$ cat config.mk
export PLATFORM = asap7
export DESIGN_NAME = agc_mdt_injector
export DESIGN_NICKNAME = d
export VERILOG_FILES = /design/src/rtl/agc_mdt_injector.sv
export SDC_FILE = /design/constraint.sdc
export NUM_CORES = 1
export LEC_CHECK = 0
export ABC_AREA = 0
export BUFFER_PORTS_ARGS = -buffer_cell BUFx2_ASAP7_75t_R
export CAP_MARGIN = 20
export CORE_ASPECT_RATIO = 0.5
export CORE_UTILIZATION = 64
export CORNER = WC
export CTS_BUF_LIST = BUFx2_ASAP7_75t_R
export CTS_CLUSTER_SIZE = 12
export DETAILED_ROUTE_END_ITERATION = 8
export MAX_ROUTING_LAYER = M5
export PLACE_DENSITY = 0.95
export SYNTH_ARGS = -nofsm -noshare
export SYNTH_HDL_FRONTEND = slang
export SYNTH_SLANG_ARGS = --single-unit
$ cat constraint.sdc
# times in ps, capacitances in fF
create_clock -name SYS_CLK -period 1160 [get_ports SYS_CLK]
set_clock_uncertainty 20 [all_clocks]
set_input_delay 232 -clock SYS_CLK [delete_from_list [all_inputs] [get_ports SYS_CLK]]
set_output_delay 232 -clock SYS_CLK [all_outputs]
set_load 0.5 [all_outputs]
$ cat src/rtl/agc_mdt_injector.sv
// Host-side monitor-data injector: waits for a target AGC timepulse, then drives MDT/MONPAR for one timepulse window.
// Optional MDT_GEN_PARITY_EN: generate odd parity over the word instead of passing IN_PAR through.
module agc_mdt_injector #(
  parameter int unsigned TIMEOUT = 4096
) (
  input  logic        SYS_CLK,
  input  logic        SYS_RST,
  input  logic        MT01,
  input  logic        MT02,
  input  logic        MT03,
  input  logic        MT04,
  input  logic        MT05,
  input  logic        MT06,
  input  logic        MT07,
  input  logic        MT08,
  input  logic        MT09,
  input  logic        MT10,
  input  logic        MT11,
  input  logic        MT12,
  input  logic        MGOJAM,
  input  logic [15:0] IN_WORD,
  input  logic        IN_PAR,
  input  logic [3:0]  IN_TP,
  input  logic        IN_VALID,
  output logic        IN_READY,
  output logic        MDT01,
  output logic        MDT02,
  output logic        MDT03,
  output logic        MDT04,
  output logic        MDT05,
  output logic        MDT06,
  output logic        MDT07,
  output logic        MDT08,
  output logic        MDT09,
  output logic        MDT10,
  output logic        MDT11,
  output logic        MDT12,
  output logic        MDT13,
  output logic        MDT14,
  output logic        MDT15,
  output logic        MDT16,
  output logic        MONPAR,
  output logic        DONE,
  output logic        ERR
);

  typedef enum logic [1:0] {
    S_IDLE  = 2'd0,
    S_ARMED = 2'd1,
    S_DRIVE = 2'd2
  } state_t;

  localparam logic [15:0] CNT_LAST = 16'(TIMEOUT - 1);

  state_t      state, state_nxt;
  logic [11:0] mt, mt_prev, rise;
  logic [11:0] tp_sel, next_sel;
  logic        rise_tp, rise_next, tp_legal, par_in, accept;
  logic [15:0] word_q, word_nxt;
  logic        par_q, par_nxt;
  logic [3:0]  tp_q, tp_nxt;
  logic [15:0] cnt_q, cnt_nxt;
  logic [15:0] mdt_q, mdt_nxt;
  logic        monpar_q, monpar_nxt;
  logic        done_q, done_nxt;
  logic        err_q, err_nxt;
  logic        ready_q, ready_nxt;

  assign mt = {MT12, MT11, MT10, MT09, MT08, MT07, MT06, MT05, MT04, MT03, MT02, MT01};

  // A level already high on the previous cycle is never treated as a new edge.
  assign rise = mt & ~mt_prev;

  // tp_q is only meaningful outside IDLE, where it is always 1..12.
  assign tp_sel    = 12'd1 << (tp_q - 4'd1);
  assign next_sel  = (tp_q == 4'd12) ? 12'd1 : (tp_sel << 1);
  assign rise_tp   = |(rise & tp_sel);
  assign rise_next = |(rise & next_sel);

  assign tp_legal = (IN_TP >= 4'd1) && (IN_TP <= 4'd12);
  assign accept   = IN_VALID && ready_q;

`ifdef MDT_GEN_PARITY_EN
  assign par_in = ~^IN_WORD;
`else
  assign par_in = IN_PAR;
`endif

  always_comb begin
    state_nxt  = state;
    word_nxt   = word_q;
    par_nxt    = par_q;
    tp_nxt     = tp_q;
    cnt_nxt    = cnt_q;
    mdt_nxt    = mdt_q;
    monpar_nxt = monpar_q;
    done_nxt   = 1'b0;
    err_nxt    = 1'b0;

    case (state)
      S_IDLE: begin
        if (accept) begin
          word_nxt = IN_WORD;
          par_nxt  = par_in;
          tp_nxt   = IN_TP;
          if (tp_legal) begin
            state_nxt = S_ARMED;
            cnt_nxt   = 16'd0;
          end else begin
            err_nxt = 1'b1;
          end
        end
      end

      S_ARMED: begin
        if (MGOJAM) begin
          state_nxt = S_IDLE;
          err_nxt   = 1'b1;
        end else if (rise_tp) begin
          state_nxt  = S_DRIVE;
          mdt_nxt    = word_q;
          monpar_nxt = par_q;
        end else if (cnt_q == CNT_LAST) begin
          state_nxt = S_IDLE;
          err_nxt   = 1'b1;
        end else begin
          cnt_nxt = cnt_q + 16'd1;
        end
      end

      S_DRIVE: begin
        // GOJAM outranks a simultaneous end-of-window edge.
        if (MGOJAM) begin
          state_nxt  = S_IDLE;
          mdt_nxt    = 16'd0;
          monpar_nxt = 1'b0;
          err_nxt    = 1'b1;
        end else if (rise_next) begin
          state_nxt  = S_IDLE;
          mdt_nxt    = 16'd0;
          monpar_nxt = 1'b0;
          done_nxt   = 1'b1;
        end
      end

      default: begin
        state_nxt  = S_IDLE;
        mdt_nxt    = 16'd0;
        monpar_nxt = 1'b0;
      end
    endcase

    ready_nxt = (state_nxt == S_IDLE);
  end

  always_ff @(posedge SYS_CLK) begin
    if (!SYS_RST) begin
      state    <= S_IDLE;
      mt_prev  <= 12'd0;
      word_q   <= 16'd0;
      par_q    <= 1'b0;
      tp_q     <= 4'd0;
      cnt_q    <= 16'd0;
      mdt_q    <= 16'd0;
      monpar_q <= 1'b0;
      done_q   <= 1'b0;
      err_q    <= 1'b0;
      ready_q  <= 1'b1;
    end else begin
      state    <= state_nxt;
      mt_prev  <= mt;
      word_q   <= word_nxt;
      par_q    <= par_nxt;
      tp_q     <= tp_nxt;
      cnt_q    <= cnt_nxt;
      mdt_q    <= mdt_nxt;
      monpar_q <= monpar_nxt;
      done_q   <= done_nxt;
      err_q    <= err_nxt;
      ready_q  <= ready_nxt;
    end
  end

  assign IN_READY = ready_q;
  assign MONPAR   = monpar_q;
  assign DONE     = done_q;
  assign ERR      = err_q;

  assign MDT01 = mdt_q[0];
  assign MDT02 = mdt_q[1];
  assign MDT03 = mdt_q[2];
  assign MDT04 = mdt_q[3];
  assign MDT05 = mdt_q[4];
  assign MDT06 = mdt_q[5];
  assign MDT07 = mdt_q[6];
  assign MDT08 = mdt_q[7];
  assign MDT09 = mdt_q[8];
  assign MDT10 = mdt_q[9];
  assign MDT11 = mdt_q[10];
  assign MDT12 = mdt_q[11];
  assign MDT13 = mdt_q[12];
  assign MDT14 = mdt_q[13];
  assign MDT15 = mdt_q[14];
  assign MDT16 = mdt_q[15];

endmodule

Word-level counts from Yosys, hierarchy flattened
Cells that the tools add are included.
{"block": "op_classes", "n_eq_ne": 11, "add_sub_neg": 2, "muxes": 33, "bitwise_logic": 7, "shifts": 1, "order_cmp": 2, "reduce_logical": 11}
{"cell": "16-bit 2-to-1 mux", "count": 9}
{"cell": "16-bit case mux with 3 select lines", "count": 1}
{"cell": "12-bit AND", "count": 3}
{"cell": "16-bit case mux with 2 select lines", "count": 1}
{"cell": "12-bit OR reduction", "count": 2}
{"cell": "16-bit by 1-bit adder with 16-bit output, second input constant", "count": 1}
{"cell": "16-bit by 12-bit == test with 1-bit output, second input constant", "count": 1}
{"cell": "2-bit 2-to-1 mux", "count": 7}
{"cell": "12-bit 2-to-1 mux", "count": 1}
{"cell": "2-bit inequality test, second input constant", "count": 6}
{"cell": "12-bit NOT", "count": 1}
{"cell": "1-bit by 4-bit << shifter with 12-bit output, first input constant", "count": 1}
{"cell": "1-bit 2-to-1 mux", "count": 11}
{"cell": "1-bit case mux with 3 select lines", "count": 2}
{"cell": "2-bit case mux with 3 select lines", "count": 1}
{"cell": "6-bit AND reduction", "count": 1}
{"cell": "4-bit == test, second input constant", "count": 1}
{"cell": "4-bit by 1-bit >= comparator with 1-bit output, second input constant", "count": 1}
{"cell": "4-bit less-or-equal comparator, second input constant", "count": 1}
{"cell": "2-bit zero test", "count": 2}
{"cell": "4-bit AND reduction", "count": 1}
{"cell": "4-bit by 1-bit subtractor with 4-bit output, second input constant", "count": 1}
{"cell": "3-bit inequality test, second input constant", "count": 1}
{"cell": "1-bit NOT", "count": 3}
{"cell": "other kinds (6)", "count": 7}
{"block": "word_totals", "regBits": 71, "input_bits": 37}

Depth between registers and ports, before layout
Gate-level depths: netlist of the first run.
{"block": "logic_depth", "ltp_word": 9, "depth_mapped": 10}

Worst setup path after synthesis of the first run
Ideal clock, no wire load.
{"block": "synth_timing", "kind": "input-to-reg", "from": "in MT06", "to": "reg cnt_q[12]", "n_path_buf": 3, "slack_ps": 493.7, "t_arrival_ps": 638.1, "setup_ps": 8.2, "stages": 10, "required_ps": 1131.8, "cell_sequence": "AND2x2 AO31x2 OA211x2 OR5x1 BUFx6f OA211x2 BUFx6f AO21x1 AO32x1 BUFx3"}
{"block": "synth_between", "elab_chain_len": 5}
{"item": "start, declared", "line": "13", "text": "input logic MT06,"}
{"item": "12-bit AND", "line": "72", "text": "assign rise = mt & ~mt_prev;"}
{"item": "12-bit AND", "line": "77", "text": "assign rise_tp = |(rise & tp_sel);"}
{"item": "12-bit OR reduction", "line": "77"}
{"item": "2-bit inequality test (no source line)"}
{"item": "6-bit AND reduction (no source line)"}
{"item": "end signal, assigned", "line": "175", "text": "cnt_q <= cnt_nxt;"}
{"item": "end, declared", "line": "62", "text": "logic [15:0] cnt_q, cnt_nxt;"}
Every way passes these cells.
A chain may end at the register's enable or synchronous reset.

Final worst setup path of the first run
{"block": "layout_timing", "from": "in IN_VALID", "to": "reg cnt_q[11]"}
{"block": "layout_between", "elab_chain_len": 3}
{"item": "start, declared", "line": "24", "text": "input logic IN_VALID,"}
{"item": "1-bit logical AND", "line": "81", "text": "assign accept = IN_VALID && ready_q;"}
{"item": "2-bit inequality test (no source line)"}
{"item": "6-bit AND reduction (no source line)"}
Every way passes these cells.

==> impl_metrics.yaml, run 1 <==
power_and_ir_drop:
  switching_share_pct: 28.15
  power_switching_mw: 0.03068
  power.density_nw_per_um2: 1998
  internal_power_mw: 0.07762
  p_leak_nw: 694.0
  power_frac_seq_pct: 57.3
  pwr-share-clk_pct: 23.9
  power_frac_comb_pct: 18.8
  ir_drop_mv: 0.8570
min_path:
  hold_start: "cnt_q[13]"
  hold_path_end: "cnt_q[13]"
  whs_path_depth: 1
  hp-class: "register to register"
sta:
  relSlewSlack_pct: 12.54
  fin_crit_sh_pct: 59.45
  setup_viol: 0
  layout_setup_ws_ps: 470.4
  fin_tns_setup_ps: 0
  final_hold_viol_count: 0
  fmax_ghz: 1.450
  rsz0062_at_grt: "no"
  maxSlewViolCount: 0
  final.min_clock_period_ps: 689.6
  worst_pin_slew_ps: 279.9
synth:
  ys_warn_count: 1
  synth.top_cell.area_share_pct: 39.97
  synth.most_common_cell: "DFFHQNx1"
  synth.distinct_cells: 37
  synth.largest_area_cell: "DFFHQNx1"
  ys.flop_type: "DFFHQNx1"
  syn_area_per_cell_um2: 0.1228
  syn_nets: 459
  synth-seq-area-share_pct: 39.97
  synthArstFlopShare_pct: 0
  syn_inst: 422
  synthesis.area_um2: 51.80
  ys_top_cells_by_area: "DFFHQNx1 (40%), OA21x2 (7.1%), OA211x2 (5.6%), BUFx2 (5.3%), INVx1 (5.2%)"
  ys_ff_latch: 71
  yosys-top-cells-count: "DFFHQNx1 (71), INVx1 (62), BUFx2 (38)"
worst_setup_path:
  cp_max_fo: 23
  reg2reg_to: "cnt_q[11]"
  r2r_start: "state[0]"
  critPathLaunchType: "input pin"
  cp_data_required_time_ps: 1210
  cpMaxStageDelayCell: "INVx1"
  end_kind: "register"
  arrival_ps: 739
  path_cells: "BUFx2, INVx1, OR4x1, BUFx2, INVx1, NAND2x1, OAI21x1, AND5x1, AO21x1"
  critical_path_class: "input pin to register"
  reg2reg_setup_slack_ps: 478
  reg2reg_depth: 8
  crit_path_max_incr_delay_ps: 126
global_routing:
  grt_pass1_wl_um: 1428
  grt_max_degree: 58
  grt-ovfl-total: 0
  grt_pass1_vias: 3304
  grt.total_usage_pct: 11.82
clock_tree:
  cts_setup_buffers: 0
  cts.sinks: 71
  clockBufferDepth: 2
  path_clk_slew_ps: 50
  clk_latency_ps: 96
  cts_root_buffer: "BUFx2"
  cts_buffers: 9
  cts-resized-gates: 0
  ctsHoldBuffers: 0
  cts_tree: "built"
  htreeDepth: 3
drt:
  dr_wl_m3_um: 384
  dr_wl_m4_um: 80
  ant_nets: 0
  drc: 0
  wl_m2_um: 356
  drt_iter0_drc: 109
  vias: 3568
  wl_per_cell_um: 1.753
  wirelength_um: 864
  drtPass1Iterations: 2
  via_per_inst: 7.237
final_layout:
  layout.nets: 481
  drive_gt1_share_pct: 44.74
  area_growth_syn_to_layout_pct: 5.291
  n_antenna_cell: 0
flow_run:
  cap_violations: 0
die:
  io_pins: 57
  rows: 23
  die_area_um2: 123.1
  die_h_um: 8.362
  die_w_um: 14.72
  fp.coreArea_um2: 78.80
  initial_core_util_pct: 65.74
run_status:
  status: "complete, no violations"
place:
  place_congestion: 0.5473
  port_buffers: 56
  place_hpwl_um: 623.7
  place_ws_ps: 381.5
[cells by family after synthesis]
kind of cell / after synthesis / share of synthesized area, %
simple gates: 135 / 24.37
compound gates: 106 / 22.99
flops: 71 / 39.97
buf+inv: 110 / 12.67
[registers in the layout, summed over array words and instances (netlist names)]
| name | cells |
|---|---|
| par_q | 1 |
| state | 2 |
| mdt_q | 16 |
| ERR | 1 |
| word_q | 16 |
| MONPAR | 1 |
| tp_q | 4 |
| DONE | 1 |
| IN_READY | 1 |
| mt_prev | 12 |
| cnt_q | 16 |
[worst max-delay path: cells and delay by family]
family	cells	cell delay [ps]
simple gates	3	190
compound gates	2	87
buf+inv	4	222
[layer usage]
layer | track usage [%] | vias to the layer above | share of wire (%)
M1 | - | 1454 | -
M7 | - | - | 0
M5 | 3.588 | 0 | 4.9
M6 | - | 0 | 0
M4 | 3.258 | 48 | 9.3
M3 | 16.70 | 208 | 44
M2 | 21.05 | 1858 | 41
[cell type report]
class,count,area [µm²]
Multi-Input combinational cell,241,24.54
Sequential cell,71,20.70
Clock inverter,3,0.1750
Clock buffer,11,0.8019
Fill cell,397,24.26
Tap cell,46,1.341
Inverter,64,2.829
Timing Repair Buffer,57,4.155
[power by group through the flow]
stage               logic (mW)  registers (mW)  clock network [mW]
floorplan               0.0208          0.0642                   0
global placement        0.0201          0.0648                   0
detailed placement      0.0203          0.0648                   0
CTS                     0.0204          0.0624              0.0262
global route            0.0215          0.0626              0.0281
finish                  0.0205          0.0624              0.0261
[worst max-delay path by stage]
stage	startpoint	endpoint	slack (ps)
after floorplan	MT06	cnt_q[12]	494
after global placement	IN_VALID	cnt_q[11]	388
after detailed placement	IN_VALID	cnt_q[11]	381
after CTS	IN_VALID	cnt_q[11]	480
after global routing	tp_q[3]	cnt_q[11]	451
final	IN_VALID	cnt_q[11]	470
[metrics by stage]
step                power (mW)  area [µm²]  hold WS [ps]  utilization, %  cells
global route            0.1122       54.54         74.90           69.21    493
detailed placement     0.08511       53.57         70.28           67.97    479
floorplan              0.08493       51.80         66.01               -    422
global placement       0.08489       53.57         70.10           67.97    479
CTS                     0.1090       54.54         70.70           69.21    493
finish                  0.1090       54.54         72.56           69.21    493
[cell usage in the layout (no fill, tap or decap), drive strengths merged, types with 7 or more instances in the layout]
| cell type | synthesis | routed |
|---|---|---|
| BUF | 46 | 68 |
| INV | 64 | 67 |
| NOR2 | 14 | 14 |
| AND2 | 26 | 26 |
| DFFHQN | 71 | 71 |
| AND5 | 7 | 7 |
| OA21 | 36 | 36 |
| OR3 | 9 | 9 |
| OR2 | 27 | 27 |
| AND3 | 26 | 26 |
| AND4 | 14 | 14 |
| OA211 | 25 | 25 |
| AOI21 | 7 | 7 |
| AO21 | 19 | 19 |
(Power assumes the default switching activity.)
==> run 2: changes to the inputs <==
- ABC_AREA: 0 -> 1
- CORE_UTILIZATION: 64 -> 55
- PLACE_DENSITY: 0.95 -> 0.87
- clock period: 1160 -> 630 ps (I/O delays scaled with it)
==> run 2 against run 1 <==
Effect of this change:
- combinational power rose by 120%
- final cell count is 19% higher
- clock power up 100%
- flip-flop and latch count is the same
- hold slack worse by 42 ps
- largest cell class unchanged
==> impl_metrics.yaml, run 2 <==
synth:
  synth.top_cell.area_share_pct: 33.75
  ys_top_cells_by_area: "DFFHQNx1 (34%), NAND3x1 (13%), OA21x2 (7.7%), AOI21x1 (7.4%), AND2x2 (5.0%)"
  yosys-top-cells-count: "DFFHQNx1 (71), INVx1 (64), NAND3x1 (49)"
  ys_warn_count: 1
  synthArstFlopShare_pct: 0
  ys.flop_type: "DFFHQNx1"
  synth.distinct_cells: 31
  syn_nets: 508
  synth-seq-area-share_pct: 33.75
  synth.most_common_cell: "DFFHQNx1"
  synth.largest_area_cell: "DFFHQNx1"
  synthesis.area_um2: 61.34
  syn_area_per_cell_um2: 0.1302
  syn_inst: 471
  ys_ff_latch: 71
clock_tree:
  cts_root_buffer: "BUFx2"
  clk_latency_ps: 98
  cts_setup_buffers: 0
  clockBufferDepth: 2
  cts-resized-gates: 0
  cts_buffers: 9
  path_clk_slew_ps: 56
  cts_tree: "built"
  cts.sinks: 71
  htreeDepth: 3
  ctsHoldBuffers: 0
drt:
  ant_nets: 0
  drc: 0
  wl_per_cell_um: 1.674
  dr_wl_m3_um: 483
  via_per_inst: 6.815
  wl_m2_um: 374
  wirelength_um: 979
  vias: 3987
  dr_wl_m4_um: 84
  drt_iter0_drc: 92
  drtPass1Iterations: 3
die:
  fp.coreArea_um2: 108.7
  die_w_um: 16.93
  die_area_um2: 160.3
  initial_core_util_pct: 56.45
  rows: 27
  die_h_um: 9.467
  io_pins: 57
power_and_ir_drop:
  p_leak_nw: 804.2
  p_total_mw: 0.2129
  power.density_nw_per_um2: 3181
  ir_drop_mv: 1.040
place:
  place_ws_ps: 67.31
  place_hpwl_um: 760
  place_area_um2: 65.76
  place_congestion: 0.6415
  dp_cells: 569
  port_buffers: 56
global_routing:
  grt_max_degree: 28
  grt.total_usage_pct: 10.29
  grt_pass1_vias: 3933
  grt-ovfl-total: 0
  grt_pass1_wl_um: 1661
final_layout:
  n_antenna_cell: 0
  fillers: 528
  reg_top3: "cnt_q (16), mdt_q (16), word_q (16)"
  area_growth_syn_to_layout_pct: 9.104
  layout.nets: 563
  design_area_um2: 66.92
  final_cell_mix: "BUFx2 (73), DFFHQNx1 (71), INVx1 (63), NAND3x1 (49), OA21x2 (46)"
  final_util_pct: 61.59
  drive_gt1_share_pct: 36.53
  layout_commonest_cell: "BUFx2"
  fin_cells: 585
sta:
  worst_pin_slew_ps: 243.3
  final.min_clock_period_ps: 572.3
  maxSlewViolCount: 0
  rsz0062_at_grt: "no"
  layout_setup_ws_ps: 57.70
  fin_tns_setup_ps: 0
  setup_viol: 0
  final_hold_viol_count: 0
  hold_slack_ps: 30.54
  relSlewSlack_pct: 23.96
  fmax_ghz: 1.747
  fin_crit_sh_pct: 90.84
worst_setup_path:
  cp_data_required_time_ps: 686
  arrival_ps: 629
  critical_path_class: "register to register"
  cp_max_fo: 6
  end_kind: "register"
  critPathLaunchType: "register"
run_status:
  status: "complete, no violations"
min_path:
  hp-class: "input pin to register"
flow_run:
  cap_violations: 0
run 2: cell types whose count changed after synthesis, moves of 10 or more:
cell / change
OAI21x1: +19
OA21x2: +10
NAND2x1: +23
OA211x2: -24
OR2x2: -22
NAND3x1: +48
AO21x1: -13
AOI21x1: +32
BUFx2: -23
run 2: worst paths after layout:
kind                                 from         end  slack, ps  cells after the start
worst max register to register    tp_q[1]    mdt_q[0]         58                     10
worst max-delay path              tp_q[1]    mdt_q[0]         58                     10
worst min register to register  mdt_q[14]   mdt_q[14]         72                      3
worst min-delay path                 MT09  mt_prev[8]         31                      2
run 2: metal layers:
layer	part of all wire (%)	track usage (%)
M3	49	16.38
M2	38	16.34
M6	0	-
M4	8.6	3.328
M7	0	-
M5	3.8	2.440
run 2: cell type report:
cell class	instances	area [µm²]	share of cell area, %
tap	54	1.575	2.353
clock buffer	10	0.7290	1.089
sequential	71	20.70	30.94
clock inverter	6	0.4374	0.6536
multi-input combinational	309	35.34	52.81
timing repair buffer	67	5.001	7.473
inverter	68	3.135	4.684
run 2: power breakdown:
| group | leakage [nW] | switching [mW] | internal [mW] |
|---|---|---|---|
| Combinational | 598 | 0.0269 | 0.0186 |
| Sequential | 190 | 0.00283 | 0.111 |
| Clock | 15.8 | 0.0376 | 0.0155 |
| Total | 804 | 0.0672 | 0.145 |
run 2: kinds of logic after synthesis:
kind of cell | after synthesis | share of synthesized area, %
simple gates | 186 | 34.82
flops | 71 | 33.75
compound gates | 116 | 20.97
xor+xnor | 7 | 1.830
buf+inv | 91 | 8.628
run 2: critical path: stages (launching register included):
cell	delay, ps
DFFHQNx1	121
INVx1	48
NOR2x2	44
NAND3x1	47
NAND3x1	30
NOR2x2	31
NAND2x2	19
AOI21x1	79
BUFx3	69
OAI21x1	19
AOI21x1	21
==> run 3: changes to the inputs <==
- PLACE_DENSITY: 0.87 -> default
- PLACE_DENSITY_LB_ADDON: default -> 0.15
==> run 3 against run 2 <==
Effect of this change:
- first-iteration DRC count is 40% lower
- cell area hardly changed
- total power hardly changed
- sequential share of layout area hardly changed
- register-to-register slack better by 6 ps
- utilization hardly changed
- non-clock buffer count is 1 higher
- fmax is 1.1% higher
- global-route usage is 0.31 points higher
==> impl_metrics.yaml, run 3 (same netlist as run 2, synthesis figures left out) <==
global_routing:
  grt_pass1_wl_um: 1702
  grt-ovfl-total: 0
  grt_max_degree: 23
  grt_pass1_vias: 3743
  grt.total_usage_pct: 10.60
worst_setup_path:
  arrival_ps: 617
  critPathLaunchType: "register"
  cp_data_required_time_ps: 681
  end_kind: "register"
  cp_max_fo: 17
  critical_path_class: "register to register"
clock_tree:
  cts.sinks: 71
  cts-resized-gates: 0
  ctsHoldBuffers: 0
  clockBufferDepth: 2
  cts_setup_buffers: 0
  cts_buffers: 9
  path_clk_slew_ps: 57
  clk_latency_ps: 97
  htreeDepth: 3
  cts_root_buffer: "BUFx2"
  cts_tree: "built"
die:
  initial_core_util_pct: 56.45
  die_w_um: 16.93
  rows: 27
  die_h_um: 9.467
  io_pins: 57
  fp.coreArea_um2: 108.7
  die_area_um2: 160.3
final_layout:
  layout_commonest_cell: "BUFx2"
  n_antenna_cell: 0
  final_util_pct: 61.61
  reg_top3: "cnt_q (16), mdt_q (16), word_q (16)"
  area_growth_syn_to_layout_pct: 9.128
  layout.nets: 564
  final_cell_mix: "BUFx2 (74), DFFHQNx1 (71), INVx1 (63), NAND3x1 (49), OA21x2 (46)"
  drive_gt1_share_pct: 36.53
  design_area_um2: 66.94
sta:
  fin_crit_sh_pct: 89.85
  rsz0062_at_grt: "no"
  final.min_clock_period_ps: 566.1
  fin_tns_setup_ps: 0
  maxSlewViolCount: 0
  relSlewSlack_pct: 35.26
  fmax_ghz: 1.767
  final_hold_viol_count: 0
  setup_viol: 0
  worst_pin_slew_ps: 207.2
run_status:
  status: "complete, no violations"
drt:
  wl_m2_um: 443
  drc: 0
  vias: 3936
  drt_iter0_drc: 55
  drtPass1Iterations: 3
  wl_per_cell_um: 1.709
  via_per_inst: 6.728
  ant_nets: 0
  dr_wl_m4_um: 64
  dr_wl_m3_um: 460
  wirelength_um: 1000
power_and_ir_drop:
  power.density_nw_per_um2: 3180
  p_leak_nw: 805.0
  ir_drop_mv: 1.040
place:
  port_buffers: 56
  place_hpwl_um: 747.1
  place_area_um2: 65.81
  place_congestion: 0.6450
flow_run:
  cap_violations: 0
min_path:
  hp-class: "input pin to register"
==> run 3: metrics by stage <==
step | hold WS [ps] | std cells | power [mW] | worst slack [ps]
2_1_floorplan | 72.24 | 471 | 0.1579 | 127.5
3_3_place_gp | 72.65 | 570 | 0.1645 | 81.68
3_5_place_dp | 73.86 | 570 | 0.1644 | 75.70
4_1_cts | 26.21 | 585 | 0.2141 | 64.31
5_1_grt | 18.49 | 585 | 0.2203 | 42.36
6_report | 30.98 | 585 | 0.2128 | 63.95
==> run 3: per-layer routing <==
metal  part of all wire [%]  track usage, %
M2                       44           19.55
M3                       46           15.02
M4                      6.4           3.130
M5                      3.1           2.175
M6                        0               -
M7                        0               -
==> run 3: worst max-delay path: stages, from the launching register on <==
cell,delay [ps]
DFFHQNx1,120
INVx1,46
NOR2x2,43
NAND3x1,44
NAND3x1,29
NOR2x2,32
NAND2x2,19
AOI21x1,46
BUFx3,88
OAI21x1,30
AOI21x1,19
==> run 3: path summary, 6_finish.rpt <==
check / startpoint / slack, ps / cells past startpoint / to
worst max-delay path: tp_q[1] / 64 / 10 / mdt_q[1]
worst min-delay path: MT03 / 31 / 2 / mt_prev[2]
worst max register to register: tp_q[1] / 64 / 10 / mdt_q[1]
worst min register to register: MONPAR / 72 / 3 / MONPAR
==> run 3: power breakdown <==
part / leakage [nW] / total, mW / switching (mW) / internal, mW
registers: 190 / 0.114 / 0.00282 / 0.111
logic: 599 / 0.0462 / 0.0268 / 0.0187
clock network: 15.6 / 0.0529 / 0.0382 / 0.0147
total: 805 / 0.213 / 0.0678 / 0.144
==> run 3: cell type report <==
cell class	count	area [µm²]
Sequential cell	71	20.70
Clock inverter	6	0.4666
Clock buffer	9	0.6561
Timing Repair Buffer	68	5.059
Fill cell	614	41.71
Tap cell	54	1.575
Inverter	68	3.135
Multi-Input combinational cell	309	35.34
